**src/rtl/disp_pkg.sv**
```systemverilog
`default_nettype none
// +-------------------------------------------------------------------+
// | disp_pkg : shared types and constants for the 7-seg scheduler     |
// | rev 1.0                                                           |
// +-------------------------------------------------------------------+
package disp_pkg;
  typedef logic [3:0] digit_t;

  localparam digit_t     BLANK_CODE = 4'd10;
  localparam logic [2:0] SRC_IDLE   = 3'd6;
  localparam logic [2:0] SRC_NONE   = 3'd7;
  localparam int         MAX_DEC    = 999999;

  typedef enum logic [1:0] {
    IDLE = 2'd0,
    CONV = 2'd1,
    HOLD = 2'd2
  } state_t;
endpackage
`default_nettype wire

```
**src/rtl/bin2bcd_seq.sv**
```systemverilog
`default_nettype none
// +-------------------------------------------------------------------+
// | bin2bcd_seq : sequential shift-add-3 binary to 6-digit BCD        |
// | rev 1.0                                                           |
// +-------------------------------------------------------------------+
module bin2bcd_seq #(
  parameter int VAL_W = 20
) (
  input  logic             clk,
  input  logic             rst_n,
  input  logic             start,
  input  logic [VAL_W-1:0] bin,
  output logic             done,
  output logic [23:0]      bcd
);
  localparam int CNT_W = $clog2(VAL_W + 1);

  logic [VAL_W-1:0] r_bin;
  logic [23:0]      r_bcd;
  logic [CNT_W-1:0] r_cnt;
  logic             r_run;
  logic             r_done;
  logic [23:0]      w_adj;

  always_comb begin
    w_adj = r_bcd;
    for (int i = 0; i < 6; i++) begin
      if (r_bcd[4*i +: 4] >= 4'd5) w_adj[4*i +: 4] = r_bcd[4*i +: 4] + 4'd3;
    end
  end

  always_ff @(posedge clk) begin
    if (!rst_n) begin
      r_bin  <= '0;
      r_bcd  <= '0;
      r_cnt  <= '0;
      r_run  <= 1'b0;
      r_done <= 1'b0;
    end else begin
      r_done <= 1'b0;
      if (start) begin
        r_bin <= bin;
        r_bcd <= '0;
        r_cnt <= CNT_W'(VAL_W);
        r_run <= 1'b1;
      end else if (r_run) begin
        // Rotate rather than shift: the BCD MSB is always zero for saturated input.
        {r_bcd, r_bin} <= {w_adj[22:0], r_bin, w_adj[23]};
        r_cnt <= r_cnt - CNT_W'(1);
        if (r_cnt == CNT_W'(1)) begin
          r_run  <= 1'b0;
          r_done <= 1'b1;
        end
      end
    end
  end

  assign done = r_done;
  assign bcd  = r_bcd;
endmodule
`default_nettype wire

```
**src/rtl/seg_disp_scheduler.sv**
```systemverilog
`default_nettype none
// +-------------------------------------------------------------------+
// | seg_disp_scheduler : time-shares the 6-digit display among reqs   |
// | rev 1.0                                                           |
// +-------------------------------------------------------------------+
module seg_disp_scheduler
  import disp_pkg::*;
#(
  parameter int NUM_REQ = 3,
  parameter int VAL_W   = 20,
  parameter int CLK_HZ  = 50_000_000,
  parameter int HOLD_MS = 2000
) (
  input  logic                     clk,
  input  logic                     rst_n,
  input  logic [NUM_REQ-1:0]       req,
  input  logic [NUM_REQ*VAL_W-1:0] req_val,
  output logic [NUM_REQ-1:0]       ack,
  input  logic                     idle_en,
  input  logic [VAL_W-1:0]         idle_val,
  output logic [31:0]              num0,
  output logic [31:0]              num1,
  output logic [31:0]              num2,
  output logic [31:0]              num3,
  output logic [31:0]              num4,
  output logic [31:0]              num5,
  output logic                     busy,
  output logic [2:0]               active_src
);
  localparam int HOLD_CYC = CLK_HZ / 1000 * HOLD_MS;
  localparam int HOLD_W   = $clog2(HOLD_CYC + 1);
  localparam int EXT_W    = (VAL_W > 20) ? VAL_W : 20;

  state_t             r_state;
  logic [NUM_REQ-1:0] r_ack;
  logic               r_busy;
  logic [2:0]         r_active;
  logic [2:0]         r_src;
  logic [VAL_W-1:0]   r_val;
  logic [VAL_W-1:0]   r_shown_idle;
  logic               r_shown_valid;
  logic               r_from_hold;
  logic               r_start;
  logic [HOLD_W-1:0]  r_hold;
  digit_t             r_dig [6];

  logic               w_any;
  logic [2:0]         w_win;
  logic [NUM_REQ-1:0] w_onehot;
  logic [VAL_W-1:0]   w_sel_val;
  logic               w_done;
  logic [23:0]        w_bcd;
  digit_t             w_fmt [6];
  logic               w_lz;
  logic               w_refresh;
  logic               w_unshow;

  function automatic logic [VAL_W-1:0] sat(input logic [VAL_W-1:0] v);
    logic [EXT_W-1:0] e;
    e = EXT_W'(v);
    if (e > EXT_W'(MAX_DEC)) return VAL_W'(EXT_W'(MAX_DEC));
    return v;
  endfunction

  always_comb begin
    w_any = 1'b0;
    w_win = 3'd0;
    for (int i = NUM_REQ - 1; i >= 0; i--) begin
      if (req[i]) begin
        w_any = 1'b1;
        w_win = 3'(i);
      end
    end
  end

  assign w_onehot  = req & (~req + NUM_REQ'(1));
  assign w_sel_val = req_val[int'(w_win)*VAL_W +: VAL_W];
  assign w_refresh = idle_en && (!r_shown_valid || (idle_val != r_shown_idle) || r_from_hold);
  assign w_unshow  = !idle_en && (r_active == SRC_IDLE);

  // Leading-zero blanking; num0 always shows a digit.
  always_comb begin
    w_lz = 1'b1;
    for (int i = 5; i >= 1; i--) begin
      if (w_bcd[4*i +: 4] != 4'd0) w_lz = 1'b0;
      w_fmt[i] = w_lz ? BLANK_CODE : w_bcd[4*i +: 4];
    end
    w_fmt[0] = w_bcd[3:0];
  end

  bin2bcd_seq #(.VAL_W(VAL_W)) u_b2b (
    .clk   (clk),
    .rst_n (rst_n),
    .start (r_start),
    .bin   (r_val),
    .done  (w_done),
    .bcd   (w_bcd)
  );

  always_ff @(posedge clk) begin
    if (!rst_n) begin
      r_state       <= IDLE;
      r_ack         <= '0;
      r_busy        <= 1'b0;
      r_active      <= SRC_NONE;
      r_src         <= SRC_NONE;
      r_val         <= '0;
      r_shown_idle  <= '0;
      r_shown_valid <= 1'b0;
      r_from_hold   <= 1'b0;
      r_start       <= 1'b0;
      r_hold        <= '0;
      for (int i = 0; i < 6; i++) r_dig[i] <= BLANK_CODE;
    end else begin
      r_ack   <= '0;
      r_start <= 1'b0;
      if (w_any && (r_state != CONV)) begin
        r_ack   <= w_onehot;
        r_val   <= sat(w_sel_val);
        r_src   <= w_win;
        r_start <= 1'b1;
        r_busy  <= 1'b1;
        r_state <= CONV;
      end else begin
        case (r_state)
          IDLE: begin
            r_from_hold <= 1'b0;
            if (w_refresh) begin
              r_val        <= sat(idle_val);
              r_shown_idle <= idle_val;
              r_src        <= SRC_IDLE;
              r_start      <= 1'b1;
              r_busy       <= 1'b1;
              r_state      <= CONV;
            end else if (w_unshow) begin
              for (int i = 0; i < 6; i++) r_dig[i] <= BLANK_CODE;
              r_active      <= SRC_NONE;
              r_shown_valid <= 1'b0;
            end
          end
          CONV: begin
            if (w_done) begin
              r_dig    <= w_fmt;
              r_active <= r_src;
              if (r_src == SRC_IDLE) begin
                r_shown_valid <= 1'b1;
                r_busy        <= 1'b0;
                r_state       <= IDLE;
              end else begin
                r_shown_valid <= 1'b0;
                r_hold        <= HOLD_W'(HOLD_CYC - 1);
                r_state       <= HOLD;
              end
            end
          end
          HOLD: begin
            if (r_hold == '0) begin
              r_busy  <= 1'b0;
              r_state <= IDLE;
              if (idle_en) begin
                r_from_hold <= 1'b1;
              end else begin
                for (int i = 0; i < 6; i++) r_dig[i] <= BLANK_CODE;
                r_active <= SRC_NONE;
              end
            end else begin
              r_hold <= r_hold - HOLD_W'(1);
            end
          end
          default: r_state <= IDLE;
        endcase
      end
    end
  end

  assign ack        = r_ack;
  assign busy       = r_busy;
  assign active_src = r_active;
  assign num0       = {28'd0, r_dig[0]};
  assign num1       = {28'd0, r_dig[1]};
  assign num2       = {28'd0, r_dig[2]};
  assign num3       = {28'd0, r_dig[3]};
  assign num4       = {28'd0, r_dig[4]};
  assign num5       = {28'd0, r_dig[5]};
endmodule
`default_nettype wire
```
**config.mk**
```make
export PLATFORM = ihp-sg13g2
export DESIGN_NAME = seg_disp_scheduler
export DESIGN_NICKNAME = d
export VERILOG_FILES = /design/src/rtl/disp_pkg.sv /design/src/rtl/bin2bcd_seq.sv /design/src/rtl/seg_disp_scheduler.sv
export SDC_FILE = /design/constraint.sdc
export NUM_CORES = 1
export LEC_CHECK = 0
export ABC_AREA = 1
export BUFFER_PORTS_ARGS = -buffer_cell sg13g2_buf_4
export CORE_MARGIN = 35
export CORE_UTILIZATION = 40
export CTS_CLUSTER_DIAMETER = 200
export DETAILED_ROUTE_END_ITERATION = 12
export SLEW_MARGIN = 20
export SYNTH_ARGS = -nofsm -noshare
export SYNTH_HDL_FRONTEND = slang
export SYNTH_SLANG_ARGS = --single-unit
```
**constraint.sdc**
```tcl
create_clock -name clk -period 2.1 [get_ports clk]
set_input_delay 0 -clock clk [delete_from_list [all_inputs] [get_ports clk]]
set_output_delay 0 -clock clk [all_outputs]
set_load 0.005 [all_outputs]
```
==> run metrics, run 1 <==
total global-route track usage 7.22%; family with the most delay on the worst path buffers and inverters; max-fanout violation count 1; Tap Count 0; H-tree levels 5; Clock Skew 15.6 ps; Hold Violations, Final 0; DP Wirelength approximately 35000 um; FF-to-FF Start r_shown_idle[3]$_SDFFE_PN0P_; Yosys cell types 34; Pwr Density a little over 400 mW/mm^2; VDD IR max a little over 7000 uV; clock latency on the worst-skew pair 370 ps; post-synthesis sequential area ratio between 40 and 50%; Clock Path Buffers 3; first-pass GRT wire length approximately 62000 um; flop2flop setup slack roughly 140 ps; leading cell type in the layout, fill and taps excluded tielo; status complete, but fails checks; HP Start req[2]; leakage around 1.3 uW; Final setup viols 0; max-cap viol count 0; Data arrival, critical path roughly 2200 ps; nets 1713; clk slew on worst S/H paths 30 ps; post-route Metal2 wirelength roughly 22000 um; Antenna Violating Nets Remaining 0; CP max stage cell dlygate4sd3_1; crit path from r_shown_idle[3]$_SDFFE_PN0P_; failing checks fanout limit; Final Slew Violations 0; yosys warns 1; Rows 53; DR vias around 8300; initial antenna violation count 0; input/output buffers around 120; worst min-delay path category input pin to register; First DRT Iteration DRCs roughly 360; Avg WL per Cell 25.9 um; WL Metal3 ~19000 um; Vias/cell between 5 and 6; CTS sink cnt 157; vias in the first global route roughly 8600; Residual DRC 0; crit path capture type register; Pwr Total 9040 uW; Crit Path Class register to register; TritonCTS Buffers a little under 50; Fmax achieved roughly 510 MHz; share of layout cells above drive strength 1 12.9%; DRT Pass-1 Iters 4; most frequent cells in the layout tielo (168), dfrbpq_1 (157), tiehi (157), a21oi_1 (154); Syn Std Cell Area about 0.017 sq mm; clock root buffer buf_8; CP max FO 8; Buf/Inv on CP 6; Setup crit start kind register; chip height 274 um; setup_tns 0 ps; most frequent cell on the critical path buf_4; Tmin final slightly below 2000 ps; post-route clock period utilization roughly 93%; Mean Syn Cell Area about 14 sq um; placer congestion estimate about 0.61; ANT cells 0; die area around 0.075 sq mm; die width around 270 um; largest net degree at the start of global routing 17; starting density of the core about two fifths; register bit count reported by yosys around 160; CP peak stage delay 380 ps; Boundary Pins around 290; Metal4 Wirelength 885 um; Slew HR a little under nine tenths; Syn Inst Count between 1000 and 1500; Area Overhead vs Synth 32.3%; TritonCTS clock tree built; Congestion Overflow GR 0; worst path required time between 2000 and 2500 ps; slew at the pin with the worst max-slew slack 366 ps; critical path, cell by cell inv_1, a22oi_1, nand4_1, nor3_2, nand3b_1, buf_4, nand3_1, nand2_1, buf_1, buf_2, buf_4, o21ai_1, a21oi_1, dlygate4sd3_1; final wirelength ~42000 um; RSZ-0062 raised after global routing true; core region area ~0.04 sq mm; top_reg_cell synth dfrbpq_1
-- stage by stage --
stage | cell area (sq um) | utilization (%) | setup slack, ps | hold WS, ps | cells
after global routing | 22000 | 53.9 | -59.2 | 25.2 | 1628
after CTS | 22000 | 53.7 | 19.8 | 5.53 | 1621
after global placement | 19600 | 48.0 | 219 | 194 | 1519
final | 22000 | 53.9 | 138 | 17.2 | 1628
after detailed placement | 19600 | 48.0 | 151 | 197 | 1519
after floorplan | 19000 | - | 281 | 101 | 1539
-- state kept, by name, indices dropped and copies added, names as in the netlist --
signal         cells
r_state            2
num2               4
r_val             20
num3               4
num1               4
num0               4
u_b2b.r_bin       20
num5               4
u_b2b.done         1
r_hold            27
r_shown_idle      20
ack                3
active_src         3
r_from_hold        1
r_start            1
u_b2b.r_run        1
r_shown_valid      1
r_src              3
busy               1
num4               4
u_b2b.bcd         24
u_b2b.r_cnt        5
-- per-layer routing --
layer	vias to the layer above	share of wire (%)	track usage, %
Metal5	-	0	0
Metal4	0	2.1	0.151
Metal3	138	45	11.8
Metal2	3656	53	17.5
Metal1	4517	-	-
-- logic make-up after synthesis --
| kind of cell | count (synthesis) | share of synthesized area [%] |
|---|---|---|
| flip-flops | 157 | 46.2 |
| AO/OA/AOI/OAI | 345 | 20.3 |
| XOR/XNOR | 16 | 1.39 |
| AND/OR/NAND/NOR | 336 | 16.6 |
| buffers and inverters | 360 | 15.5 |
| other | 2 | 0.0871 |
-- worst register-to-register path, delay by kind of cell (launching register included) --
kind | cells | stage delay [ps]
buf+inv | 6 | 860
simple gates | 5 | 530
flops | 1 | 190
compound gates | 3 | 270
-- cell type report --
class                      instances  area (sq um)
clock buffer                      49          1500
clock inverter                     3          16.3
fill                            2301         18800
inverter                         121           679
multi-input combinational        697          6390
sequential                       157          7690
tie                              325          2360
timing repair buffer             276          3410
-- cells in the mapped netlist (5+ instances only) --
cell type  count  area [sq um]
nand2b_1      12           109
a221oi_1      22           319
xor2_1         6          87.1
a21oi_2        5          72.6
inv_1        118           642
nand2_1      107           777
nor3_1        41           372
dfrbpq_1     157          7690
nand3_1       27           245
nor2_1       101           733
nand3b_1       5          63.5
buf_1        225          1630
a21o_1         8           102
nor2b_1       10          90.7
buf_4          5          72.6
nand2_2        8          87.1
a21oi_1      154          1400
and2_1         9          81.6
nand4_1        5          54.4
o21ai_1      112          1020
xnor2_1       10           145
a22oi_1       44           477
-- repair_timing --
action                                  4_1_cts  5_1_grt
hold buffers                                 50        0
endpoints found under the hold margin        47        0
setup buffers                                 0        7
resized for setup                             0       10
endpoints found under the setup margin        0       50
-- path summary, 6_finish.rpt --
path                                                   end  cells after the start
worst max register to register      r_val[12]$_SDFFE_PN0P_                     14
worst min register to register  r_shown_valid$_SDFFE_PN0P_                      2
worst max-delay path                r_val[12]$_SDFFE_PN0P_                     14
worst min-delay path               r_state[1]$_SDFFE_PP0P_                      4
-- report_power, final --
group          total (uW)  switching [uW]  internal, uW
clock                3260            1000          2260
sequential           4520             129          4390
combinational        1260             724           531
total                9040            1850          7180
No activity file was read; power rests on OpenSTA's default activity.
==> run 2: changes to the inputs <==
--- a/config.mk
+++ b/config.mk
@@ -7,10 +7,13 @@
 export LEC_CHECK = 0
 export ABC_AREA = 1
 export BUFFER_PORTS_ARGS = -buffer_cell sg13g2_buf_4
+export CELL_PAD_IN_SITES_DETAIL_PLACEMENT = 1
+export CELL_PAD_IN_SITES_GLOBAL_PLACEMENT = 1
 export CORE_MARGIN = 35
 export CORE_UTILIZATION = 40
 export CTS_CLUSTER_DIAMETER = 200
 export DETAILED_ROUTE_END_ITERATION = 12
+export PLACE_DENSITY_LB_ADDON = 0.1
 export SLEW_MARGIN = 20
 export SYNTH_ARGS = -nofsm -noshare
 export SYNTH_HDL_FRONTEND = slang
==> run metrics, run 2 (synthesized netlist as in run 1, its figures left out) <==
status complete, but fails checks; failing checks fanout limit; total global-route track usage 7.94%; Setup crit start kind register; Tmin final roughly 2000 ps; DRT Pass-1 Iters 4; area of the multi-input gates approximately 0.0064 sq mm; Vias/cell approximately 5.2; slew at the pin with the worst max-slew slack around 380 ps; setup_tns 0 ps; Avg WL per Cell between 20 and 30 um; First DRT Iteration DRCs 340; DR vias about 8500; Fmax achieved slightly above 500 MHz; # fillers around 2900; CP peak stage delay about 190 ps; H-tree levels 5; Tap Count 0; core region area 0.0409 sq mm; Final Slew Violations 0; post-route clock period utilization a little over nine tenths; max FFs per register 27; Antenna Violating Nets Remaining 0; total area of sequential cells 0.00769 sq mm; Finished Layout Cells between 1500 and 2000; leakage between 1 and 1.5 uW; Final setup viols 0; clock root buffer buf_8; Crit Path Class register to register; Pwr Density about 420 mW/mm^2; most frequent cells in the layout tielo (168), dfrbpq_1 (157), tiehi (157), a21oi_1 (153), buf_4 (126); first-pass GRT wire length a little under 70000 um; TritonCTS Buffers around 50; Residual DRC 0; starting density of the core 40.8%; nets about 1700; input/output buffers ~120; Hold Violations, Final 0; Data arrival, critical path between 2000 and 2500 ps; Rows between 50 and 60; largest net degree at the start of global routing 17; final wirelength roughly 46000 um; worst path required time 2350 ps; ANT cells 0; Slew HR about 85%; Largest Register r_hold; clk slew on worst S/H paths approximately 30 ps; DP Wirelength about 38000 um; flop2flop setup slack ~130 ps; clock latency on the worst-skew pair 370 ps; leading cell type in the layout, fill and taps excluded tielo; Clock Skew 8.35 ps; CP max stage cell dfrbpq_1; Placed Cells 1514; TritonCTS clock tree built; Congestion Overflow GR 0; VDD IR max ~8000 uV; max-fanout violation count 1; CP max FO 4; vias in the first global route 9132; chip height 274 um; CTS sink cnt roughly 160; max-cap viol count 0; crit path capture type register; die width about 270 um; Boundary Pins between 200 and 300; share of layout cells above drive strength 1 roughly an eighth; Clock Path Buffers 3; critical path, cell by cell nor2_2, nand3_1, nor3_2, nand3_1, nor3_2, nand3_1, nor3_2, buf_1, nand2_1, nor2_1, nand2_1, inv_1, nand2b_1, o21ai_1, a21oi_1; initial antenna violation count 0; worst min-delay path category input pin to register; die area roughly 0.075 sq mm; Area Overhead vs Synth 31.0%; Pwr Total between 9000 and 10000 uW; placer congestion estimate around 0.6
run 2: cell types whose count changed in the layout (fill, tap and decap cells not counted):
cell,change
inv_1,-2
dlygate4sd3_1,-10
buf_2,-7
buf_4,+5
inv_2,+2
buf_8,-3
a21oi_2,+1
a21oi_1,-1
run 2: final cells by class:
| cell class | count | share of cell area [%] |
|---|---|---|
| sequential | 157 | 35.2 |
| multi-input combinational | 697 | 29.3 |
| timing repair buffer | 261 | 14.6 |
| tie | 325 | 10.8 |
| clock buffer | 49 | 6.89 |
| inverter | 121 | 3.12 |
| clock inverter | 3 | 0.0748 |
run 2: power by group:
group,switching [uW],total [uW],internal (uW)
sequential,131,4520,4390
combinational,753,1250,499
clock,1040,3300,2260
run 2: critical path, delay by kind of cell (launching register included):
| kind | cells | cell delay, ps |
|---|---|---|
| compound gates | 2 | 170 |
| buf+inv | 2 | 180 |
| flops | 1 | 190 |
| simple gates | 11 | 1300 |
run 2: worst paths after layout:
kind                                                 start                          to  cells after the start
worst max-delay path                r_hold[0]$_SDFFE_PN0P_     r_hold[20]$_SDFFE_PN0P_                     15
worst min-delay path                           req_val[59]      r_val[19]$_SDFFE_PN0P_                      5
worst max register to register      r_hold[0]$_SDFFE_PN0P_     r_hold[20]$_SDFFE_PN0P_                     15
worst min register to register  r_shown_valid$_SDFFE_PN0P_  r_shown_valid$_SDFFE_PN0P_                      2
run 2: routing by layer:
metal	track usage [%]	up-vias	wire (um)
Metal3	12.8	106	20500
Metal2	19.5	3874	24800
Metal4	0.168	0	775
Metal1	-	4482	-
Metal5	0	-	0
run 2: timing repair:
| action | in CTS | in global routing |
|---|---|---|
| endpoints found under the setup margin | 0 | 44 |
| gates resized for setup | 0 | 19 |
| hold buffers | 40 | 0 |
| setup buffers | 0 | 7 |
| endpoints found under the hold margin | 50 | 0 |
run 2: through the flow:
| stage | instance area [sq um] | worst slack (ps) | utilization, % | hold WS [ps] |
|---|---|---|---|---|
| after floorplan | 19000 | 281 | - | 101 |
| after global placement | 19500 | 70.6 | 47.8 | 173 |
| after detailed placement | 19500 | 31.0 | 47.8 | 184 |
| after CTS | 21700 | 29.3 | 53.1 | 4.41 |
| after global routing | 21800 | -44.4 | 53.4 | 43.0 |
| final | 21800 | 134 | 53.4 | 33.6 |
==> run 3: changes to the inputs <==
--- a/config.mk
+++ b/config.mk
@@ -14,6 +14,7 @@
 export CTS_CLUSTER_DIAMETER = 200
 export DETAILED_ROUTE_END_ITERATION = 12
 export PLACE_DENSITY_LB_ADDON = 0.1
+export SETUP_SLACK_MARGIN = 0.1
 export SLEW_MARGIN = 20
 export SYNTH_ARGS = -nofsm -noshare
 export SYNTH_HDL_FRONTEND = slang
==> constraint.sdc (replaced) <==
create_clock -name clk -period 2.4 [get_ports clk]
set_input_delay 0.36 -clock clk [delete_from_list [all_inputs] [get_ports clk]]
set_output_delay 0.36 -clock clk [all_outputs]
set_load 0.005 [all_outputs]
==> run metrics, run 3 (synthesized netlist as in run 1, its figures left out) <==
Hold Violations, Final 0; ANT cells 0; Final setup viols 0; Core Util, Final between 50% and 60%; nets around 1700; initial antenna violation count 0; CTS sink cnt roughly 160; WL Metal3 around 21000 um; Final Cell Area 0.0211 sq mm; Metal4 Wirelength about 570 um; worst min-delay path category input pin to register; clock root buffer buf_8; area of the multi-input gates between 0.006 and 0.007 sq mm; max FFs per register 27; vias in the first global route approximately 9000; input/output buffers approximately 120; setup_tns 0 ps; Fmax achieved roughly 470 MHz; Setup crit start kind register; placer congestion estimate 0.604; slew at the pin with the worst max-slew slack roughly 370 ps; VDD IR max between 15000 and 20000 uV; Finished Layout Cells ~1600; Avg WL per Cell slightly below 30 um; Clock Path Buffers 3; CP max FO 7; Slew HR approximately 85%; Hold Slack about 160 ps; area post-placement just under 0.02 sq mm; die width roughly 270 um; Rows 53; Tmin final between 2000 and 2500 ps; TritonCTS Buffers 49; core region area ~0.041 sq mm; max-cap viol count 0; share of layout cells above drive strength 1 between 10 and 15%; leakage roughly 1.2 uW; die area 0.0751 sq mm; clk slew on worst S/H paths 30 ps; RSZ-0062 raised after global routing false; # fillers between 2000 and 3000; Crit Path Class register to register; First DRT Iteration DRCs 372; TritonCTS clock tree built; H-tree levels 5; clock latency on the worst-skew pair ~380 ps; Tap Count 0; status complete, but fails checks; post-route clock period utilization 88.0%; Final Slew Violations 0; DR vias 8301; Largest Register r_hold; Clock Skew between 10 and 15 ps; first-pass GRT wire length approximately 67000 um; largest net degree at the start of global routing 17; post-route Metal2 wirelength ~24000 um; Pwr Density around 370 mW/mm^2; DP Wirelength 38100 um; final wirelength approximately 46000 um; leading cell type in the layout, fill and taps excluded tielo; Congestion Overflow GR 0; failing checks fanout limit; Antenna Violating Nets Remaining 0; chip height 274 um; Data arrival, critical path between 2000 and 2500 ps; Vias/cell about 5.3; starting density of the core between 40% and 50%; total area of sequential cells slightly below 0.008 sq mm; crit path capture type register; total global-route track usage between 7 and 8%; max-fanout violation count 1; Residual DRC 0; flop2flop setup slack roughly 290 ps; Boundary Pins between 200 and 300; worst path required time between 2000 and 3000 ps; Placed Cells around 1500; most frequent cells in the layout tielo (168), dfrbpq_1 (157), tiehi (157), a21oi_1 (154), inv_1 (121); Area Overhead vs Synth 26.5%; DRT Pass-1 Iters 5
## run 3: changes by cell type in the layout (fill, tap and decap cells not counted), sizes merged
cell         previous run  this run
buf                   270       264
dlygate4sd3            40         0
## run 3: power by group
part | internal [uW] | switching [uW] | total (uW)
Combinational | 385 | 647 | 1030
Sequential | 3840 | 112 | 3950
Clock | 1980 | 909 | 2890
## run 3: path summary, 6_finish.rpt
path | start | end | depth (start not counted)
setup / recovery | r_hold[0]$_SDFFE_PN0P_ | num3[2]$_SDFFE_PN0P_ | 16
hold / removal | req[0] | ack[0]$_SDFF_PN0_ | 3
setup reg to reg | r_hold[0]$_SDFFE_PN0P_ | num3[2]$_SDFFE_PN0P_ | 16
hold reg to reg | r_from_hold$_SDFFE_PN0P_ | r_from_hold$_SDFFE_PN0P_ | 2
## run 3: worst max-delay path, cell delays in order (launching register included)
cell	delay, ps
dfrbpq_1	200
nor2_2	70
nand3_1	140
nor3_2	120
nand3_1	150
nor3_2	120
nand3_1	150
nor3_2	150
nand3_1	120
buf_4	110
nand2_2	50
nand3_1	110
buf_4	120
inv_4	50
buf_1	130
nor2_1	60
nor3_1	110
## run 3: what timing repair did
action                                  in CTS  in global routing
pin swaps                                    1                  1
hold buffers                                 0                  0
resized for setup                            0                  0
setup buffers                                2                  5
hold endpoints to repair                     0                  0
endpoints found under the setup margin      18                 44
## run 3: metrics by stage
step	power [uW]	worst slack, ps
global route	8220	108
global placement	4960	77.1
detailed placement	4980	28.7
floorplan	4660	566
finish	7880	288
CTS	7890	145
## run 3: final cells by class
class,count,area share [%]
Clock buffer,49,7.13
Multi-Input combinational cell,697,30.2
Timing Repair Buffer,215,11.7
Sequential cell,157,36.5
Tie cell,325,11.2
Clock inverter,3,0.0775
Inverter,121,3.22
## run 3: per-layer routing
layer	track usage (%)	vias to the layer above	share of wire [%]
Metal1	-	4386	-
Metal2	19.2	3800	53
Metal3	12.7	113	45
Metal4	0	2	1.3
Metal5	0	-	0
